This design was run with modified .lib files in place of the original ASAP7 PDK's. Gate delays, capacitances and power were changed (see the excerpt below), so these are not the results of the original ASAP7. The PDK's .lef, .gds and wire RC files are unchanged.

<file path="config.mk">
export PLATFORM = asap7
export DESIGN_NAME = semaforo_sequencer
export DESIGN_NICKNAME = d
export VERILOG_FILES = /design/src/rtl/semaforo_sequencer.sv
export SDC_FILE = /design/constraint.sdc
export NUM_CORES = 1
export LEC_CHECK = 0
export ABC_AREA = 1
export ABC_CLOCK_PERIOD_IN_PS = 680
export BUFFER_PORTS_ARGS = -buffer_cell BUFx3_ASAP7_75t_R
export CAP_MARGIN = 0
export CORE_MARGIN = 1
export CORE_UTILIZATION = 63
export CORNER = WC
export CTS_BUF_LIST = BUFx8_ASAP7_75t_R
export DETAILED_ROUTE_END_ITERATION = 10
export GPL_TIMING_DRIVEN = 0
export MAX_ROUTING_LAYER = M5
export PLACE_DENSITY = 0.84
export SLEW_MARGIN = 10
export SYNTH_ARGS = -nofsm -noshare
export SYNTH_HDL_FRONTEND = slang
export SYNTH_SLANG_ARGS = --single-unit
export WC_NLDM_LIB_FILES = /design/modified/asap7sc7p5t_AO_RVT_SS_nldm_211120.lib /design/modified/asap7sc7p5t_INVBUF_RVT_SS_nldm_220122.lib /design/modified/asap7sc7p5t_OA_RVT_SS_nldm_211120.lib /design/modified/asap7sc7p5t_SIMPLE_RVT_SS_nldm_211120.lib /design/modified/asap7sc7p5t_SEQ_RVT_SS_nldm_220123.lib
</file>
<file path="constraint.sdc">
# times in ps, capacitances in fF
create_clock -name clklf -period 680 [get_ports clklf]
set_input_delay 34 -clock clklf [delete_from_list [all_inputs] [get_ports clklf]]
set_output_delay 34 -clock clklf [all_outputs]
set_load 0.5 [all_outputs]
</file>
<file path="src/rtl/semaforo_sequencer.sv">
// semaforo_sequencer: upstream phase controller that times the traffic-light FSM through its change input.
// Optional pedestrian button path is compiled only when SEMAFORO_SEQ_PED_EN is defined.
module semaforo_sequencer #(
  parameter logic [15:0] GREEN_MIN   = 16'd20000,
  parameter logic [15:0] GREEN_MAX   = 16'd60000,
  parameter logic [15:0] RED_TIME    = 16'd40000,
  parameter logic [7:0]  DEB_LEN     = 8'd50,
  parameter logic [15:0] HANDOFF_MAX = 16'd40000
) (
  input  logic clklf,
  input  logic reset,
  input  logic en,
  input  logic ped_btn,
  input  logic green,
  input  logic yellow,
  input  logic red,
  output logic change,
  output logic ped_wait,
  output logic fault
);

  localparam int unsigned CNT_W = 16;
  localparam int unsigned DEB_W = 8;

  typedef enum logic [1:0] {
    S_IDLE,
    S_GREEN,
    S_RED,
    S_HANDOFF
  } state_t;

  typedef enum logic [2:0] {
    L_OFF,
    L_G,
    L_Y,
    L_R,
    L_ERR
  } light_t;

  state_t           state_q, state_d;
  logic [CNT_W-1:0] dwell_q, dwell_d;
  logic [CNT_W-1:0] hcnt_q, hcnt_d;
  logic             tgt_green_q, tgt_green_d;
  logic             change_q, change_d;
  logic             ped_wait_q, ped_wait_d;
  logic             fault_q, fault_d;
  logic             press_evt;
  light_t           light;

  // Decode light FSM outputs; unlisted codes are treated as an error
  always_comb begin
    case ({green, yellow, red})
      3'b100:  light = L_G;
      3'b010:  light = L_Y;
      3'b001:  light = L_R;
      3'b000:  light = L_OFF;
      default: light = L_ERR;
    endcase
  end

`ifdef SEMAFORO_SEQ_PED_EN
  logic [1:0]       sync_q, sync_d;
  logic [DEB_W-1:0] deb_q, deb_d;

  // Two-flop synchronizer and saturating debounce counter
  always_comb begin
    sync_d = {sync_q[0], ped_btn};
    deb_d  = '0;
    if (en && sync_q[1]) begin
      deb_d = (deb_q == DEB_LEN) ? deb_q : deb_q + DEB_W'(1);
    end
  end

  // Single-cycle event on the edge the count reaches DEB_LEN; saturation keeps a held button to one event
  assign press_evt = en && sync_q[1] && (deb_q == DEB_LEN - DEB_W'(1));

  always_ff @(posedge clklf) begin
    if (reset) begin
      sync_q <= '0;
      deb_q  <= '0;
    end else begin
      sync_q <= sync_d;
      deb_q  <= deb_d;
    end
  end
`else
  logic unused_ped_btn;
  assign unused_ped_btn = ped_btn;
  assign press_evt      = 1'b0;
`endif

  // Next-state, counters and registered outputs
  always_comb begin
    state_d     = state_q;
    dwell_d     = '0;
    hcnt_d      = '0;
    tgt_green_d = tgt_green_q;
    change_d    = 1'b0;
    ped_wait_d  = ped_wait_q;
    fault_d     = fault_q;

    if (!en) begin
      state_d    = S_IDLE;
      ped_wait_d = 1'b0;
    end else begin
      if (press_evt && (state_q != S_IDLE)) begin
        ped_wait_d = 1'b1;
      end
      case (state_q)
        S_IDLE: begin
          if (!fault_q) begin
            if (light == L_G) begin
              state_d = S_GREEN;
            end else if (light == L_R) begin
              state_d = S_RED;
            end
          end
        end
        S_GREEN: begin
          if (light == L_ERR) begin
            fault_d = 1'b1;
            state_d = S_IDLE;
          end else if (light == L_OFF) begin
            state_d = S_IDLE;
          end else if ((dwell_q == GREEN_MAX - CNT_W'(1)) ||
                       ((ped_wait_q || press_evt) && (dwell_q >= GREEN_MIN - CNT_W'(1)))) begin
            change_d    = 1'b1;
            ped_wait_d  = 1'b0;
            tgt_green_d = 1'b0;
            state_d     = S_HANDOFF;
          end else begin
            dwell_d = dwell_q + CNT_W'(1);
          end
        end
        S_RED: begin
          if (light == L_ERR) begin
            fault_d = 1'b1;
            state_d = S_IDLE;
          end else if (light == L_OFF) begin
            state_d = S_IDLE;
          end else if (dwell_q == RED_TIME - CNT_W'(1)) begin
            change_d    = 1'b1;
            tgt_green_d = 1'b1;
            state_d     = S_HANDOFF;
          end else begin
            dwell_d = dwell_q + CNT_W'(1);
          end
        end
        S_HANDOFF: begin
          if (light == L_ERR) begin
            fault_d = 1'b1;
            state_d = S_IDLE;
          end else if (tgt_green_q && (light == L_G)) begin
            state_d = S_GREEN;
          end else if (!tgt_green_q && (light == L_R)) begin
            state_d = S_RED;
          end else if (hcnt_q == HANDOFF_MAX - CNT_W'(1)) begin
            fault_d = 1'b1;
            state_d = S_IDLE;
          end else begin
            hcnt_d = hcnt_q + CNT_W'(1);
          end
        end
        default: state_d = S_IDLE;
      endcase
    end
  end

  always_ff @(posedge clklf) begin
    if (reset) begin
      state_q     <= S_IDLE;
      dwell_q     <= '0;
      hcnt_q      <= '0;
      tgt_green_q <= 1'b0;
      change_q    <= 1'b0;
      ped_wait_q  <= 1'b0;
      fault_q     <= 1'b0;
    end else begin
      state_q     <= state_d;
      dwell_q     <= dwell_d;
      hcnt_q      <= hcnt_d;
      tgt_green_q <= tgt_green_d;
      change_q    <= change_d;
      ped_wait_q  <= ped_wait_d;
      fault_q     <= fault_d;
    end
  end

  assign change   = change_q;
  assign ped_wait = ped_wait_q;
  assign fault    = fault_q;

endmodule
</file>
<file path="asap7_excerpts/config.mk">
# Some lines of asap7/config.mk
# The design's config.mk overrides what is set with ?=.
export DONT_USE_CELLS          = *x1p*_ASAP7* *xp*_ASAP7*
export DONT_USE_CELLS          += SDF* ICG*
export PLACE_DENSITY ?= 0.60
export MIN_ROUTING_LAYER       ?= M2
export MIN_CLK_ROUTING_LAYER   ?= M4
export MAX_ROUTING_LAYER       ?= M7
</file>
<file path="asap7_excerpts/tech.lef">
# Some lines of asap7/lef/asap7_tech_1x_201209.lef
LAYER M2
  TYPE ROUTING ;
  DIRECTION HORIZONTAL ;
  WIDTH 0.018 ;
  PITCH 0.045 0.036 ;
END M2
LAYER M3
  TYPE ROUTING ;
  DIRECTION VERTICAL ;
  PITCH 0.036 ;
  WIDTH 0.018 ;
END M3
LAYER M4
  TYPE ROUTING ;
  DIRECTION HORIZONTAL ;
  PITCH 0.048 ;
  WIDTH 0.024 ;
END M4
LAYER M5
  TYPE ROUTING ;
  DIRECTION VERTICAL ;
  PITCH 0.048 ;
  WIDTH 0.024 ;
END M5
LAYER M6
  TYPE ROUTING ;
  DIRECTION HORIZONTAL ;
  PITCH 0.064 ;
  WIDTH 0.032 ;
END M6
LAYER M7
  TYPE ROUTING ;
  DIRECTION VERTICAL ;
  PITCH 0.064 ;
  WIDTH 0.032 ;
  TYPE ROUTING ;
  DIRECTION VERTICAL ;
END M7
# Some lines of asap7/lef/asap7sc7p5t_28_R_1x_220121a.lef
SITE asap7sc7p5t
  CLASS CORE ;
  SIZE 0.054 BY 0.270 ;
END asap7sc7p5t
</file>
<file path="asap7_excerpts/setRC.tcl">
# Some lines of asap7/setRC.tcl
# kohm/um and fF/um, for estimates until the routed wires are extracted.
set_layer_rc -layer M2 -resistance 4.62311E-02 -capacitance 1.84542E-01
set_layer_rc -layer M3 -resistance 3.63251E-02 -capacitance 1.53955E-01
set_layer_rc -layer M4 -resistance 2.03083E-02 -capacitance 1.89434E-01
set_layer_rc -layer M5 -resistance 1.93005E-02 -capacitance 1.71593E-01
set_layer_rc -layer M6 -resistance 1.18619E-02 -capacitance 1.76146E-01
set_layer_rc -layer M7 -resistance 1.25311E-02 -capacitance 1.47030E-01
set_wire_rc -signal -resistance 3.23151E-02 -capacitance 1.73323E-01
set_wire_rc -clock -resistance 5.13971E-02 -capacitance 1.44549E-01
</file>
<file path="asap7_excerpts/modified/cells.lib">
/* modified .lib (not the original values) */
/* An excerpt, not the whole library; the values are the modified ones that the flow read. It holds,
   for a selection of cell families, the type with the most instances after synthesis of run 1. It
   also covers part of the worst setup path after layout of run 1. Delay tables are given for some
   arcs of that path, cut to the rows and columns near its slews and loads. Further tables are
   examples, with their first few index points only. Units and nominal conditions, the same in each
   file, are given once. Other cells, attributes and tables are omitted. */
/* /design/modified/asap7sc7p5t_AO_RVT_SS_nldm_211120.lib (modified) */
library (asap7sc7p5t_AO_RVT_SS_nldm_211120) {
  delay_model : table_lookup;
  capacitive_load_unit (1,ff);
  leakage_power_unit : "1pW";
  time_unit : "1ps";
  voltage_unit : "1V";
  input_threshold_pct_fall : 50;
  input_threshold_pct_rise : 50;
  nom_voltage : 0.63;
  output_threshold_pct_fall : 50;
  output_threshold_pct_rise : 50;
  slew_lower_threshold_pct_fall : 10;
  slew_lower_threshold_pct_rise : 10;
  slew_upper_threshold_pct_fall : 90;
  slew_upper_threshold_pct_rise : 90;
  lu_table_template (delay_template_7x7_x1) {
    variable_1 : input_net_transition;
    variable_2 : total_output_net_capacitance;
  }
  cell (AO21x1_ASAP7_75t_R) {
    area : 0.08748;
    leakage_power () {
      value : 845.652;
    }
    pin (Y) {
      direction : output;
      function : "(A1 * A2) + (B)";
      max_capacitance : 46.08;
    }
    pin (A1) {
      direction : input;
      capacitance : 0.648278;
    }
    pin (A2) {
      direction : input;
      capacitance : 0.665598;
    }
    pin (B) {
      direction : input;
      capacitance : 0.666718;
    }
  }
  cell (AOI21x1_ASAP7_75t_R) {
    area : 0.11664;
    pin (Y) {
      direction : output;
      function : "(!A1 * !B) + (!A2 * !B)";
      max_capacitance : 23.04;
      timing () {
        related_pin : "A2";
        timing_sense : negative_unate;
        timing_type : combinational;
        cell_rise (delay_template_7x7_x1) {
          index_1 ("20, 40");
          index_2 ("2.88, 5.76, 11.52");
          values ( \
            "33.3348, 51.97, 89.1268", \
            "38.473, 57.1166, 94.392" \
          );
        }
      }
    }
    pin (A1) {
      direction : input;
      capacitance : 1.29711;
    }
    pin (A2) {
      direction : input;
      capacitance : 1.11554;
    }
    pin (B) {
      direction : input;
      capacitance : 1.3436;
    }
  }
}
/* /design/modified/asap7sc7p5t_INVBUF_RVT_SS_nldm_220122.lib (modified) */
library (asap7sc7p5t_INVBUF_RVT_SS_nldm_211120) {
  lu_table_template (delay_template_7x7_x1) {
    variable_1 : input_net_transition;
    variable_2 : total_output_net_capacitance;
  }
  power_lut_template (power_template_7x7_x1) {
    variable_1 : input_transition_time;
    variable_2 : total_output_net_capacitance;
  }
  cell (BUFx6f_ASAP7_75t_R) {
    area : 0.1458;
    leakage_power () {
      value : 5601.13;
    }
    pin (Y) {
      direction : output;
      function : "A";
      max_capacitance : 184.32;
      timing () {
        related_pin : "A";
        timing_sense : positive_unate;
        timing_type : combinational;
        cell_rise (delay_template_7x7_x1) {
          index_1 ("40, 80, 160");
          index_2 ("2.88, 5.76, 11.52, 23.04");
          values ( \
            "33.3329, 37.1398, 44.0346, 56.9826", \
            "42.8025, 46.8078, 53.8005, 66.7992", \
            "56.1528, 60.4844, 67.689, 80.7289" \
          );
        }
      }
    }
    pin (A) {
      direction : input;
      capacitance : 1.13043;
    }
  }
  cell (INVx1_ASAP7_75t_R) {
    area : 0.04374;
    leakage_power () {
      value : 813.232;
    }
    pin (Y) {
      direction : output;
      function : "!A";
      max_capacitance : 46.08;
      timing () {
        related_pin : "A";
        timing_sense : negative_unate;
        timing_type : combinational;
        cell_rise (delay_template_7x7_x1) {
          index_1 ("40, 80, 160");
          index_2 ("0.72, 1.44, 2.88");
          values ( \
            "32.6717, 43.4584, 59.7874", \
            "43.3024, 58.3224, 80.8769", \
            "56.7165, 77.5348, 109.05" \
          );
        }
      }
      internal_power () {
        related_pin : "A";
        rise_power (power_template_7x7_x1) {
          index_1 ("5, 10");
          index_2 ("0.72, 1.44");
          values ( \
            "0.106425, 0.108068", \
            "0.103383, 0.105725" \
          );
        }
      }
    }
    pin (A) {
      direction : input;
      capacitance : 0.549828;
    }
  }
}
/* /design/modified/asap7sc7p5t_SIMPLE_RVT_SS_nldm_211120.lib (modified) */
library (asap7sc7p5t_SIMPLE_RVT_SS_nldm_211120) {
  lu_table_template (delay_template_7x7_x1) {
    variable_1 : input_net_transition;
    variable_2 : total_output_net_capacitance;
  }
  power_lut_template (power_template_7x7_x1) {
    variable_1 : input_transition_time;
    variable_2 : total_output_net_capacitance;
  }
  cell (AND2x2_ASAP7_75t_R) {
    area : 0.08748;
    pin (Y) {
      direction : output;
      function : "(A * B)";
      max_capacitance : 92.16;
      timing () {
        related_pin : "A";
        timing_sense : positive_unate;
        timing_type : combinational;
        cell_fall (delay_template_7x7_x1) {
          index_1 ("10, 20, 40");
          index_2 ("1.44, 2.88");
          values ( \
            "29.1655, 33.574", \
            "32.4603, 36.8792", \
            "39.3496, 43.752" \
          );
        }
      }
    }
    pin (A) {
      direction : input;
      capacitance : 0.425121;
    }
    pin (B) {
      direction : input;
      capacitance : 0.465869;
    }
  }
  cell (AND3x1_ASAP7_75t_R) {
    area : 0.08748;
    leakage_power () {
      value : 1010.23;
    }
    pin (Y) {
      direction : output;
      function : "(A * B * C)";
      max_capacitance : 46.08;
      internal_power () {
        related_pin : "C";
        rise_power (power_template_7x7_x1) {
          index_1 ("5, 10");
          index_2 ("0.72, 1.44, 2.88");
          values ( \
            "0.086425, 0.0896366, 0.0929388", \
            "0.0843624, 0.0875027, 0.0908016" \
          );
        }
      }
    }
    pin (A) {
      direction : input;
      capacitance : 0.521235;
    }
    pin (B) {
      direction : input;
      capacitance : 0.485576;
    }
    pin (C) {
      direction : input;
      capacitance : 0.484826;
    }
  }
  cell (MAJx2_ASAP7_75t_R) {
    area : 0.13122;
    leakage_power () {
      value : 2233.24;
    }
    pin (Y) {
      direction : output;
      function : "(A * B) + (A * C) + (B * C)";
      max_capacitance : 92.16;
      timing () {
        related_pin : "A";
        timing_sense : positive_unate;
        timing_type : combinational;
        cell_rise (delay_template_7x7_x1) {
          index_1 ("5, 10, 20");
          index_2 ("1.44, 2.88");
          values ( \
            "32.9784, 39.1035", \
            "34.5648, 40.6728", \
            "37.8898, 43.9844" \
          );
        }
      }
    }
    pin (A) {
      direction : input;
      capacitance : 0.544762;
    }
    pin (B) {
      direction : input;
      capacitance : 1.02531;
    }
    pin (C) {
      direction : input;
      capacitance : 0.864969;
    }
  }
  cell (NAND2x1_ASAP7_75t_R) {
    area : 0.08748;
    leakage_power () {
      value : 1162.69;
    }
    pin (Y) {
      direction : output;
      function : "(!A) + (!B)";
      max_capacitance : 46.08;
      timing () {
        related_pin : "A";
        timing_sense : negative_unate;
        timing_type : combinational;
        cell_rise (delay_template_7x7_x1) {
          index_1 ("5, 10");
          index_2 ("0.72, 1.44");
          values ( \
            "24.4558, 32.2105", \
            "27.1421, 34.9633" \
          );
        }
      }
    }
    pin (A) {
      direction : input;
      capacitance : 0.980393;
    }
    pin (B) {
      direction : input;
      capacitance : 0.979911;
    }
  }
  cell (NOR2x1_ASAP7_75t_R) {
    area : 0.08748;
    leakage_power () {
      value : 716.841;
    }
    pin (Y) {
      direction : output;
      function : "(!A * !B)";
      max_capacitance : 46.08;
      timing () {
        related_pin : "B";
        timing_sense : negative_unate;
        timing_type : combinational;
        cell_fall (delay_template_7x7_x1) {
          index_1 ("80, 160");
          index_2 ("0.72, 1.44");
          values ( \
            "27.0571, 34.1641", \
            "37.2855, 46.9796" \
          );
        }
      }
    }
    pin (A) {
      direction : input;
      capacitance : 1.28808;
    }
    pin (B) {
      direction : input;
      capacitance : 1.30925;
    }
  }
  cell (OR3x1_ASAP7_75t_R) {
    area : 0.08748;
    leakage_power () {
      value : 1189.72;
    }
    pin (Y) {
      direction : output;
      function : "(A) + (B) + (C)";
      max_capacitance : 46.08;
      timing () {
        related_pin : "A";
        timing_sense : positive_unate;
        timing_type : combinational;
        cell_rise (delay_template_7x7_x1) {
          index_1 ("5, 10, 20");
          index_2 ("0.72, 1.44");
          values ( \
            "18.6733, 23.4039", \
            "20.3661, 25.12", \
            "23.7421, 28.4708" \
          );
        }
      }
    }
    pin (A) {
      direction : input;
      capacitance : 0.598605;
    }
    pin (B) {
      direction : input;
      capacitance : 0.556884;
    }
    pin (C) {
      direction : input;
      capacitance : 0.557452;
    }
  }
  cell (TIELOx1_ASAP7_75t_R) {
    area : 0.04374;
    leakage_power () {
      value : 1.12617;
    }
    pin (L) {
      direction : output;
      function : "0";
    }
  }
  cell (XOR2x2_ASAP7_75t_R) {
    area : 0.16038;
    leakage_power () {
      value : 3653.6;
    }
    pin (Y) {
      direction : output;
      function : "(A * !B) + (!A * B)";
      max_capacitance : 92.16;
      timing () {
        related_pin : "A";
        timing_sense : positive_unate;
        timing_type : combinational;
        when : "!B";
        cell_rise (delay_template_7x7_x1) {
          index_1 ("5, 10");
          index_2 ("1.44, 2.88");
          values ( \
            "43.4114, 51.4354", \
            "45.3256, 53.3324" \
          );
        }
      }
    }
    pin (A) {
      direction : input;
      capacitance : 1.04212;
    }
    pin (B) {
      direction : input;
      capacitance : 1.10842;
    }
  }
}
/* /design/modified/asap7sc7p5t_SEQ_RVT_SS_nldm_220123.lib (modified) */
library (asap7sc7p5t_SEQ_RVT_SS_nldm_220123) {
  lu_table_template (delay_template_7x7) {
    variable_1 : input_net_transition;
    variable_2 : total_output_net_capacitance;
  }
  power_lut_template (passive_power_template_7x1) {
    variable_1 : input_transition_time;
  }
  cell (DFFHQNx1_ASAP7_75t_R) {
    area : 0.2916;
    leakage_power () {
      value : 1983.39;
    }
    pin (QN) {
      direction : output;
      function : "IQN";
      max_capacitance : 46.08;
      timing () {
        related_pin : "CLK";
        timing_sense : non_unate;
        timing_type : rising_edge;
        cell_fall (delay_template_7x7) {
          index_1 ("20, 40");
          index_2 ("2.88, 5.76");
          values ( \
            "169.496, 203.219", \
            "181.586, 215.315" \
          );
        }
      }
    }
    pin (CLK) {
      direction : input;
      capacitance : 0.477903;
      internal_power () {
        when : "(!D * !QN)";
        fall_power (passive_power_template_7x1) {
          index_1 ("5, 10, 20");
          values ( \
            "0.482893, 0.480643, 0.476259" \
          );
        }
      }
    }
    pin (D) {
      direction : input;
      capacitance : 0.561457;
    }
    ff (IQN,IQNN) {
      clocked_on : "CLK";
      next_state : "!D";
    }
  }
}
</file>
# results with the modified .lib
Use of the excerpt's cells after synthesis of run 1:

Instances and area
* INVx1: number 60, total area 2.624 um^2
* AND3x1: number 42, total area 3.674 um^2
* DFFHQNx1: number 37, total area 10.789 um^2
* NOR2x1: number 27, total area 2.362 um^2
* AO21x1: number 26, total area 2.274 um^2
* AND2x2: number 25, total area 2.187 um^2
* NAND2x1: number 9, total area 0.787 um^2
* AOI21x1: number 7, total area 0.816 um^2
* XOR2x2: number 5, total area 0.802 um^2
* OR3x1: number 4, total area 0.350 um^2
* BUFx6f: number 2, total area 0.292 um^2
* MAJx2: number 1, total area 0.131 um^2
* TIELOx1: number 1, total area 0.044 um^2
* types not in the excerpt (15): number 33, total area 5.103 um^2
* total: number 279, total area 32.236 um^2

Cell delays on the worst setup path of the routed design of run 1:

Extracted parasitics: loads include the wires, and delays are computed at the effective capacitance, not at the whole load.

* path type: reg-to-reg
* clock arrival at the launching flip-flop: 68.8 ps

Arc by arc
* DFFHQNx1: timing arc CLK->QN, edge in and out rise->fall, input wire delay 0.0 ps, input transition 24.1 ps, fanout 4, load capacitance 4.08 fF, arc delay 185.9 ps, output arrival 254.7 ps
* INVx1: timing arc A->Y, edge in and out fall->rise, input wire delay 0.2 ps, input transition 120.9 ps, fanout 2, load capacitance 2.21 fF, arc delay 82.5 ps, output arrival 337.5 ps
* NOR2x1: timing arc B->Y, edge in and out rise->fall, input wire delay 0.2 ps, input transition 103.2 ps, fanout 1, load capacitance 0.57 fF, arc delay 28.3 ps, output arrival 366.0 ps
* AND2x2: timing arc B->Y, edge in and out fall->fall, input wire delay 0.0 ps, input transition 36.9 ps, fanout 1, load capacitance 0.45 fF, arc delay 34.0 ps, output arrival 400.1 ps
* AND2x2: timing arc A->Y, edge in and out fall->fall, input wire delay 0.0 ps, input transition 10.2 ps, fanout 1, load capacitance 0.68 fF, arc delay 26.9 ps, output arrival 427.0 ps
* AO21x1: timing arc A1->Y, edge in and out fall->fall, input wire delay 0.0 ps, input transition 10.8 ps, fanout 3, load capacitance 2.67 fF, arc delay 43.5 ps, output arrival 470.5 ps
* AOI21x1: timing arc A2->Y, edge in and out fall->rise, input wire delay 0.1 ps, input transition 36.0 ps, fanout 7, load capacitance 5.34 fF, arc delay 53.1 ps, output arrival 523.7 ps
* BUFx6f: timing arc A->Y, edge in and out rise->rise, input wire delay 0.5 ps, input transition 91.4 ps, fanout 10, load capacitance 8.60 fF, arc delay 51.4 ps, output arrival 575.7 ps
* AND3x4: timing arc A->Y, edge in and out rise->rise, input wire delay 2.4 ps, input transition 31.4 ps, fanout 1, load capacitance 0.62 fF, arc delay 36.4 ps, output arrival 614.4 ps

* data arrival time: 614.5 ps
* data required time: 720.7 ps
* setup slack: 106.3 ps

# results with the modified .lib
==> impl_metrics.py, run 1 <==
metrics = {
    "detailed_routing": {
        "drt-pass1-iter-count": 4,
        "drcViolationCount": 0,
        "avgViaCountPerCell": 5.81,
        "postRouteAntennaNets": 0,
        "drt_wl_total_um": 438,
        "avgRoutedWirePerCell_um": 1.26,
        "drt_iter0_drc": 16,
        "num_vias": 2015,
    },
    "critical_path": {
        "worstSetupStartpointType": "flop",
        "crit_fanout": 10,
        "crit_buf_inv": 2,
        "cpPeakStageDelay_ps": 186,
        "cp_top_family": "flip-flops",
        "critPathArrivalTime_ps": 614,
        "end_kind": "flop",
        "slowest_stage": "DFFHQNx1",
        "cp.required_ps": 721,
        "crit_top_cell": "AND2x2",
        "worstPathCellList": "INVx1 -> NOR2x1 -> AND2x2 -> AND2x2 -> AO21x1 -> AOI21x1 -> BUFx6f -> AND3x4",
        "critPathKind": "flop to flop",
    },
    "placed_design": {
        "io_buffers": 7,
        "placed_cells": 338,
        "place_area_um2": 34.4,
        "gp_congestion": 0.600,
        "post-dp-hpwl_um": 343,
        "pre_cts_slack_ps": 96.9,
    },
    "yosys": {
        "synth_cell_types": 28,
        "netlist_area_um2": 32.2,
        "synth_top_cell_area_share_pct": 33.5,
        "synth_area_leaders": "DFFHQNx1, AND3x1, INVx1",
        "synth_top_area_cell": "DFFHQNx1",
        "synth.most_common_cell": "INVx1",
        "ys_ff_latch": 37,
        "synth_flop_cell": "DFFHQNx1",
        "synth_common_cells": "INVx1, AND3x1, DFFHQNx1",
        "ys_seq_area_share_pct": 33.5,
        "synthCells": 279,
        "postSynthAreaPerCell_um2": 0.116,
        "async_reset_ff_share_pct": 0,
        "syn_nets": 286,
        "yosysWarnings": 1,
    },
    "sta": {
        "final_max_slew_viol_count": 0,
        "hold_viol_final": 0,
        "max_slew.worst_pin.slew_ps": 154,
        "setup_viol": 0,
        "worst_slack_ps": 106,
        "max_slew_margin_pct": 51.9,
        "finClkSkew_ps": 3.49,
        "min_period_ps": 574,
        "finalCritPeriodShare_pct": 84.4,
        "grt_setup_unrepaired": "false",
        "timing.fmax_mhz": 1740,
        "setup_tns_ps": 0,
        "holdWs_ps": 5.71,
    },
    "outcome": {
        "status": "completed",
    },
    "finish": {
        "finalNetCount": 301,
        "fin_util_pct": 71.6,
        "n_fill_cell": 274,
        "finalNonFillerCells": 347,
        "final_area_um2": 35.6,
        "n_antenna_cell": 0,
        "area_growth_pct": 10.3,
        "drive_gt1_share_pct": 24.7,
    },
    "power": {
        "ir_drop_mv": 1.03,
        "power.density_nw_per_um2": 3310,
        "leakage_nw": 367,
        "power_uw": 118,
    },
    "floorplanning": {
        "core_area_um2": 49.7,
        "row_count": 26,
        "io_pins": 10,
        "dieArea_um2": 83.8,
        "die_y_um": 9.15,
        "die_w_um": 9.15,
        "start_util_pct": 64.9,
    },
    "global_route": {
        "grt_pass1_wl_um": 787,
        "first_global_vias": 2004,
        "grt_util_all_layers_pct": 9.10,
        "grt-ovfl-total": 0,
        "grt_max_degree": 13,
    },
    "clock_network": {
        "htreeDepth": 2,
        "clock_latency_ps": 70,
        "cts_tree": "built",
        "clockRootBuffer": "BUFx8",
        "clock-sinks": 37,
        "cts-buffers-inserted": 5,
        "clk_pin_slew_ps": 25,
        "ctsResizeCount": 0,
        "clock_path_buffers": 2,
    },
    "job": {
        "maxCapViolations": 0,
    },
    "worst_hold_path": {
        "hp-class": "input pin to flop",
    },
}
[worst paths after layout]
path | start | to | slack (ps) | cells past startpoint
hold / removal | reset | tgt_green_q | 6 | 4
setup reg to reg | dwell_q[12] | dwell_q[11] | 106 | 8
setup / recovery | dwell_q[12] | dwell_q[11] | 106 | 8
hold reg to reg | hcnt_q[2] | hcnt_q[2] | 163 | 2
[flip-flops by register name, indices dropped and copies added (netlist names)]
signal and count:
dwell_q 16, hcnt_q 16, state_q 2, change 1
fault 1, tgt_green_q 1
[power breakdown]
group | leakage, nW | internal, mW | switching (mW)
clock | 20.8 | 0.0306 | 0.0194
combinational | 288 | 0.00549 | 0.00639
sequential | 58.5 | 0.0550 | 0.000263
total | 367 | 0.0912 | 0.0261
[layer usage]
layer | routed length (um) | track usage [%]
M2 | 185 | 15.2
M5 | 8 | 1.95
M6 | 0 | -
M7 | 0 | -
M3 | 218 | 14.5
M4 | 26 | 2.16
[repair_timing]
action / in CTS / in global routing
hold buffers: 1 / 0
setup buffers: 0 / 0
endpoints found under the hold margin: 1 / 0
endpoints found under the setup margin: 0 / 0
[cells in the final DEF, fill, tap and decap left out, types with 3 or more instances in the layout]
cell and n:
OR3x1 4, DFFHQNx1 37, INVx1 60, AO21x1 26, XOR2x2 5, AND2x2 25
NAND2x1 9, AO31x2 3, AOI21x1 7, AND4x1 5, AND3x4 9, NOR2x1 27
AND3x1 42, BUFx3 8, BUFx8 5
[kinds of logic after synthesis]
group | after synthesis | synth area share, %
flops | 37 | 33.5
compound gates | 36 | 11.8
other cells | 1 | 0.136
buf+inv | 68 | 10.9
fa+ha+maj | 1 | 0.407
simple gates | 129 | 39.7
xor+xnor | 7 | 3.57
[tightest hold or removal path, cell delays in order]
cell and delay (ps):
BUFx2 19, BUFx3 24, AO21x1 23, NOR2x1 13
[final cells by class]
type / instances / area, um2 / share of cell area, %
tap: 52 / 1.52 / 4.26
multi-input combinational: 173 / 17.9 / 50.3
tie: 1 / 0.0437 / 0.123
clock buffer: 5 / 0.875 / 2.46
clock inverter: 3 / 0.248 / 0.697
inverter: 63 / 2.81 / 7.91
timing repair buffer: 8 / 0.685 / 1.93
sequential: 37 / 10.8 / 30.3
buffer: 5 / 0.714 / 2.01
No activity file was read; power rests on OpenSTA's default activity.
==> inputs of run 2 (changes only) <==
--- a/config.mk
+++ b/config.mk
@@ -6,7 +6,7 @@
 export NUM_CORES = 1
 export LEC_CHECK = 0
 export ABC_AREA = 1
-export ABC_CLOCK_PERIOD_IN_PS = 680
+export ABC_CLOCK_PERIOD_IN_PS = 590
 export BUFFER_PORTS_ARGS = -buffer_cell BUFx3_ASAP7_75t_R
 export CAP_MARGIN = 0
 export CORE_MARGIN = 1
==> constraint.sdc (replaced) <==
# times in ps, capacitances in fF
create_clock -name clklf -period 590 [get_ports clklf]
set_input_delay 29.5 -clock clklf [delete_from_list [all_inputs] [get_ports clklf]]
set_output_delay 29.5 -clock clklf [all_outputs]
set_load 0.5 [all_outputs]
# results with the modified .lib
==> impl_metrics.py, run 2 (synthesis results as in run 1) <==
metrics = {
    "global_route": {
        "grt_max_degree": 13,
        "grt_pass1_wl_um": 787,
        "first_global_vias": 2004,
        "grt_util_all_layers_pct": 9.10,
        "grt-ovfl-total": 0,
    },
    "critical_path": {
        "critPathKind": "flop to flop",
        "cp_top_family": "buffers and inverters",
        "end_kind": "flop",
        "crit_top_cell": "AND2x2",
        "crit_buf_inv": 2,
        "crit_fanout": 10,
        "path_depth": 8,
        "r2r_cells": 8,
        "cpPeakStageDelay_ps": 153,
        "critPathArrivalTime_ps": 606,
        "cp.required_ps": 630,
        "worstSetupStartpointType": "flop",
        "worstPathCellList": "INVx1 -> NOR2x1 -> AND2x2 -> AND2x2 -> AO21x1 -> AOI21x1 -> BUFx6f -> AND3x4",
        "slowest_stage": "DFFHQNx1",
    },
    "clock_network": {
        "clockRootBuffer": "BUFx8",
        "cts-buffers-inserted": 5,
        "htreeDepth": 2,
        "clock_path_buffers": 2,
        "ctsResizeCount": 0,
        "cts_tree": "built",
        "clk_pin_slew_ps": 25,
        "clock-sinks": 37,
        "clock_latency_ps": 70,
    },
    "floorplanning": {
        "io_pins": 10,
        "start_util_pct": 64.9,
        "die_w_um": 9.15,
        "die_y_um": 9.15,
        "dieArea_um2": 83.8,
        "core_area_um2": 49.7,
        "row_count": 26,
    },
    "detailed_routing": {
        "wl_m3_um": 222,
        "wl_m4_um": 27,
        "wl_m2_um": 186,
        "avgRoutedWirePerCell_um": 1.27,
        "drt_iter0_drc": 17,
        "postRouteAntennaNets": 0,
        "drt_wl_total_um": 444,
        "avgViaCountPerCell": 5.87,
        "drt-pass1-iter-count": 4,
        "drcViolationCount": 0,
        "num_vias": 2049,
        "top_layer_used": "M5",
    },
    "sta": {
        "hold_viol_final": 0,
        "timing.fmax_mhz": 1770,
        "grt_setup_unrepaired": "false",
        "finClkSkew_ps": 3.51,
        "holdWs_ps": 1.22,
        "final_max_slew_viol_count": 0,
        "max_slew.worst_pin.slew_ps": 155,
        "max_slew_margin_pct": 51.4,
        "min_period_ps": 565,
        "finalCritPeriodShare_pct": 95.8,
        "setup_tns_ps": 0,
        "setup_viol": 0,
    },
    "placed_design": {
        "gp_congestion": 0.600,
        "place_area_um2": 34.4,
        "post-dp-hpwl_um": 343,
        "io_buffers": 7,
    },
    "finish": {
        "mostFrequentLayoutCells": "INVx1, AND3x1, DFFHQNx1",
        "biggestRegsByFlops": "dwell_q x16, hcnt_q x16, state_q x2",
        "fin_util_pct": 71.9,
        "final_common_cell": "INVx1",
        "final_area_um2": 35.7,
        "area_growth_pct": 10.8,
        "finalNetCount": 303,
        "n_antenna_cell": 0,
        "drive_gt1_share_pct": 25.3,
    },
    "worst_hold_path": {
        "hold_path_depth": 4,
        "hp-class": "input pin to flop",
    },
    "power": {
        "ir_drop_mv": 1.19,
        "leakage_nw": 371,
        "power.density_nw_per_um2": 3800,
    },
    "outcome": {
        "status": "completed",
    },
    "job": {
        "maxCapViolations": 0,
    },
}
run 2: cell types whose count changed in the layout (fill, tap and decap cells not counted):
cell,change
BUFx2,+1
BUFx3,+1
run 2: report_power, final:
group	total, mW	switching (mW)	internal [mW]
Sequential	0.0638	0.000303	0.0634
Clock	0.0578	0.0225	0.0353
Combinational	0.0140	0.00736	0.00633
Total	0.136	0.0301	0.105
run 2: path summary, 6_finish.rpt:
| kind | startpoint | end | slack [ps] |
|---|---|---|---|
| setup / recovery | dwell_q[7] | dwell_q[13] | 25 |
| hold / removal | reset | tgt_green_q | 1 |
| setup reg to reg | dwell_q[7] | dwell_q[13] | 25 |
| hold reg to reg | hcnt_q[2] | hcnt_q[2] | 163 |
run 2: metal layers:
| metal | vias to the layer above | global-route usage, % |
|---|---|---|
| M6 | 0 | - |
| M1 | 906 | - |
| M3 | 63 | 14.5 |
| M7 | - | - |
| M5 | 0 | 1.95 |
| M2 | 1069 | 15.2 |
| M4 | 11 | 2.16 |
run 2: final cells by class:
class	count	area, um2
tie	1	0.0437
timing repair buffer	10	0.846
buffer	5	0.714
clock inverter	3	0.248
fill	270	13.9
multi-input combinational	173	17.9
clock buffer	5	0.875
tap	52	1.52
sequential	37	10.8
inverter	63	2.81
run 2: what timing repair did:
| action | in CTS | in global routing |
|---|---|---|
| hold buffers | 1 | 0 |
| hold endpoints to repair | 1 | 0 |
| setup endpoints to repair | 0 | 5 |
| setup buffers | 0 | 2 |
run 2: stage by stage:
step | power, mW | instances | setup WS, ps
floorplan | 0.0775 | 279 | 46.3
global placement | 0.0797 | 338 | 5.81
detailed placement | 0.0798 | 338 | 6.86
CTS | 0.136 | 347 | 13.1
global route | 0.138 | 349 | 1.38
finish | 0.136 | 349 | 24.7
run 2: worst min-delay path: cells and delay by family:
kind | cells | cell delay (ps)
buffers and inverters | 2 | 43
and+or+nand+nor | 1 | 13
AOI/OAI and AO/OA | 1 | 23
==> inputs of run 3 (changes only) <==
--- a/config.mk
+++ b/config.mk
@@ -14,7 +14,6 @@
 export CORNER = WC
 export CTS_BUF_LIST = BUFx8_ASAP7_75t_R
 export DETAILED_ROUTE_END_ITERATION = 10
-export GPL_TIMING_DRIVEN = 0
 export MAX_ROUTING_LAYER = M5
 export PLACE_DENSITY = 0.84
 export SLEW_MARGIN = 10
# results with the modified .lib
==> impl_metrics.py, run 3 (synthesis results as in run 1) <==
metrics = {
    "outcome": {
        "status": "completed",
    },
    "worst_hold_path": {
        "hold_end": "tgt_green_q",
        "hold_path_depth": 4,
        "min_from": "reset",
        "hp-class": "input pin to flop",
    },
    "power": {
        "p_clk_share_pct": 43.0,
        "p_comb_share_pct": 9.6,
        "power_uw": 134,
        "pwr-share-seq_pct": 47.4,
        "swShare_pct": 22.2,
        "power.density_nw_per_um2": 3770,
        "p_sw_uw": 29.8,
        "leakage_nw": 362,
        "internal-power_uw": 104,
        "ir_drop_mv": 1.60,
    },
    "clock_network": {
        "clock_latency_ps": 70,
        "clock_path_buffers": 2,
        "clock-sinks": 37,
        "htreeDepth": 2,
        "postCtsSetupRepairBufs": 0,
        "cts_tree": "built",
        "clk_pin_slew_ps": 24,
        "clockRootBuffer": "BUFx8",
        "cts-buffers-inserted": 5,
    },
    "floorplanning": {
        "dieArea_um2": 83.8,
        "io_pins": 10,
        "die_y_um": 9.15,
        "die_w_um": 9.15,
        "start_util_pct": 64.9,
        "core_area_um2": 49.7,
        "row_count": 26,
    },
    "detailed_routing": {
        "avgViaCountPerCell": 5.96,
        "drt_iter0_drc": 25,
        "drcViolationCount": 0,
        "drt-pass1-iter-count": 2,
        "num_vias": 2098,
        "postRouteAntennaNets": 0,
        "drt_wl_total_um": 430,
        "avgRoutedWirePerCell_um": 1.22,
    },
    "finish": {
        "multiInputGateArea_um2": 17.9,
        "fin_util_pct": 71.6,
        "finalNonFillerCells": 352,
        "biggestRegsByFlops": "dwell_q x16, hcnt_q x16, state_q x2",
        "drive_gt1_share_pct": 26.0,
        "finalNetCount": 306,
        "area_growth_pct": 10.4,
        "seqCellArea_um2": 10.8,
        "final_common_cell": "INVx1",
        "n_antenna_cell": 0,
        "mostFrequentLayoutCells": "INVx1, AND3x1, DFFHQNx1",
        "n_fill_cell": 276,
    },
    "sta": {
        "finalCritPeriodShare_pct": 92.2,
        "timing.fmax_mhz": 1840,
        "setup_tns_ps": 0,
        "min_period_ps": 544,
        "finClkSkew_ps": 3.42,
        "final_max_slew_viol_count": 0,
        "hold_viol_final": 0,
        "max_slew.worst_pin.slew_ps": 148,
        "max_slew_margin_pct": 53.8,
        "grt_setup_unrepaired": "false",
        "setup_viol": 0,
    },
    "placed_design": {
        "placed_cells": 343,
        "gp_congestion": 0.599,
        "io_buffers": 7,
        "post-dp-hpwl_um": 343,
    },
    "critical_path": {
        "critPathArrivalTime_ps": 577,
        "crit_buf_inv": 1,
        "cpPeakStageDelay_ps": 170,
        "critPathKind": "flop to flop",
        "crit_fanout": 14,
        "cp_top_family": "simple AND/OR/NAND/NOR gates",
        "worstSetupStartpointType": "flop",
        "reg2reg_slack_ps": 46,
        "worstPathCellList": "NOR2x1 -> AND3x1 -> AND3x4 -> AOI21x1 -> AND2x2 -> AND3x4 -> INVx2 -> AOI21x1",
        "r2r_cells": 8,
        "end_kind": "flop",
        "r2r-start": "hcnt_q[0]",
        "r2r_end": "hcnt_q[15]",
        "slowest_stage": "DFFHQNx1",
        "cp.required_ps": 623,
    },
    "job": {
        "maxCapViolations": 0,
    },
    "global_route": {
        "grt_max_degree": 15,
        "grt_util_all_layers_pct": 8.79,
        "first_global_vias": 2003,
        "grt-ovfl-total": 0,
        "grt_pass1_wl_um": 764,
    },
}
run 3: metal layers:
metal / track usage (%) / vias to the layer above / wire [um]
M7: - / - / 0
M6: - / 0 / 0
M5: 2.00 / 0 / 8
M4: 2.16 / 10 / 26
M3: 14.4 / 69 / 215
M2: 14.0 / 1107 / 180
M1: - / 912 / -
run 3: what timing repair did:
action | 4_1_cts | 5_1_grt
hold endpoints to repair | 1 | 0
endpoints found under the setup margin | 0 | 0
hold buffers | 1 | 0
resized for setup | 0 | 0
run 3: layout make-up:
class                      instances  area share [%]
tap                               52            4.26
sequential                        37            30.3
timing repair buffer              18            3.98
clock inverter                     3           0.697
multi-input combinational        173            50.2
clock buffer                       5            2.46
tie                                1           0.123
inverter                          63            7.91
run 3: worst min-delay path: cells and delay by family:
kind                   cells  cell delay [ps]
buffers and inverters      2               43
AOI/OAI and AO/OA          1               24
and+or+nand+nor            1               14
run 3: worst max path at each step:
| stage | endpoint | depth (start not counted) | start |
|---|---|---|---|
| 6_report | hcnt_q[15] | 8 | hcnt_q[0] |
| 5_1_grt | dwell_q[14] | 7 | dwell_q[1] |
| 4_1_cts | dwell_q[14] | 7 | dwell_q[0] |
| 3_5_place_dp | dwell_q[14] | 7 | dwell_q[0] |
| 3_3_place_gp | dwell_q[14] | 7 | dwell_q[0] |
| 2_1_floorplan | dwell_q[13] | 8 | dwell_q[12] |
run 3: power by group through the flow:
stage / combinational, mW / clock, mW / sequential [mW]
after floorplan: 0.0115 / 0 / 0.0660
after global placement: 0.0126 / 0 / 0.0659
after detailed placement: 0.0127 / 0 / 0.0659
after CTS: 0.0128 / 0.0585 / 0.0637
after global routing: 0.0134 / 0.0601 / 0.0637
final: 0.0128 / 0.0577 / 0.0637
run 3: stage by stage:
stage | setup WS (ps) | hold slack (ps) | area, um2
final | 46.1 | 4.42 | 35.6
after CTS | 46.9 | 3.60 | 35.6
after global routing | 26.4 | 2.96 | 35.6
after detailed placement | 38.2 | 62.3 | 34.4
after global placement | 49.4 | 61.9 | 34.4
after floorplan | 46.3 | 34.5 | 32.2
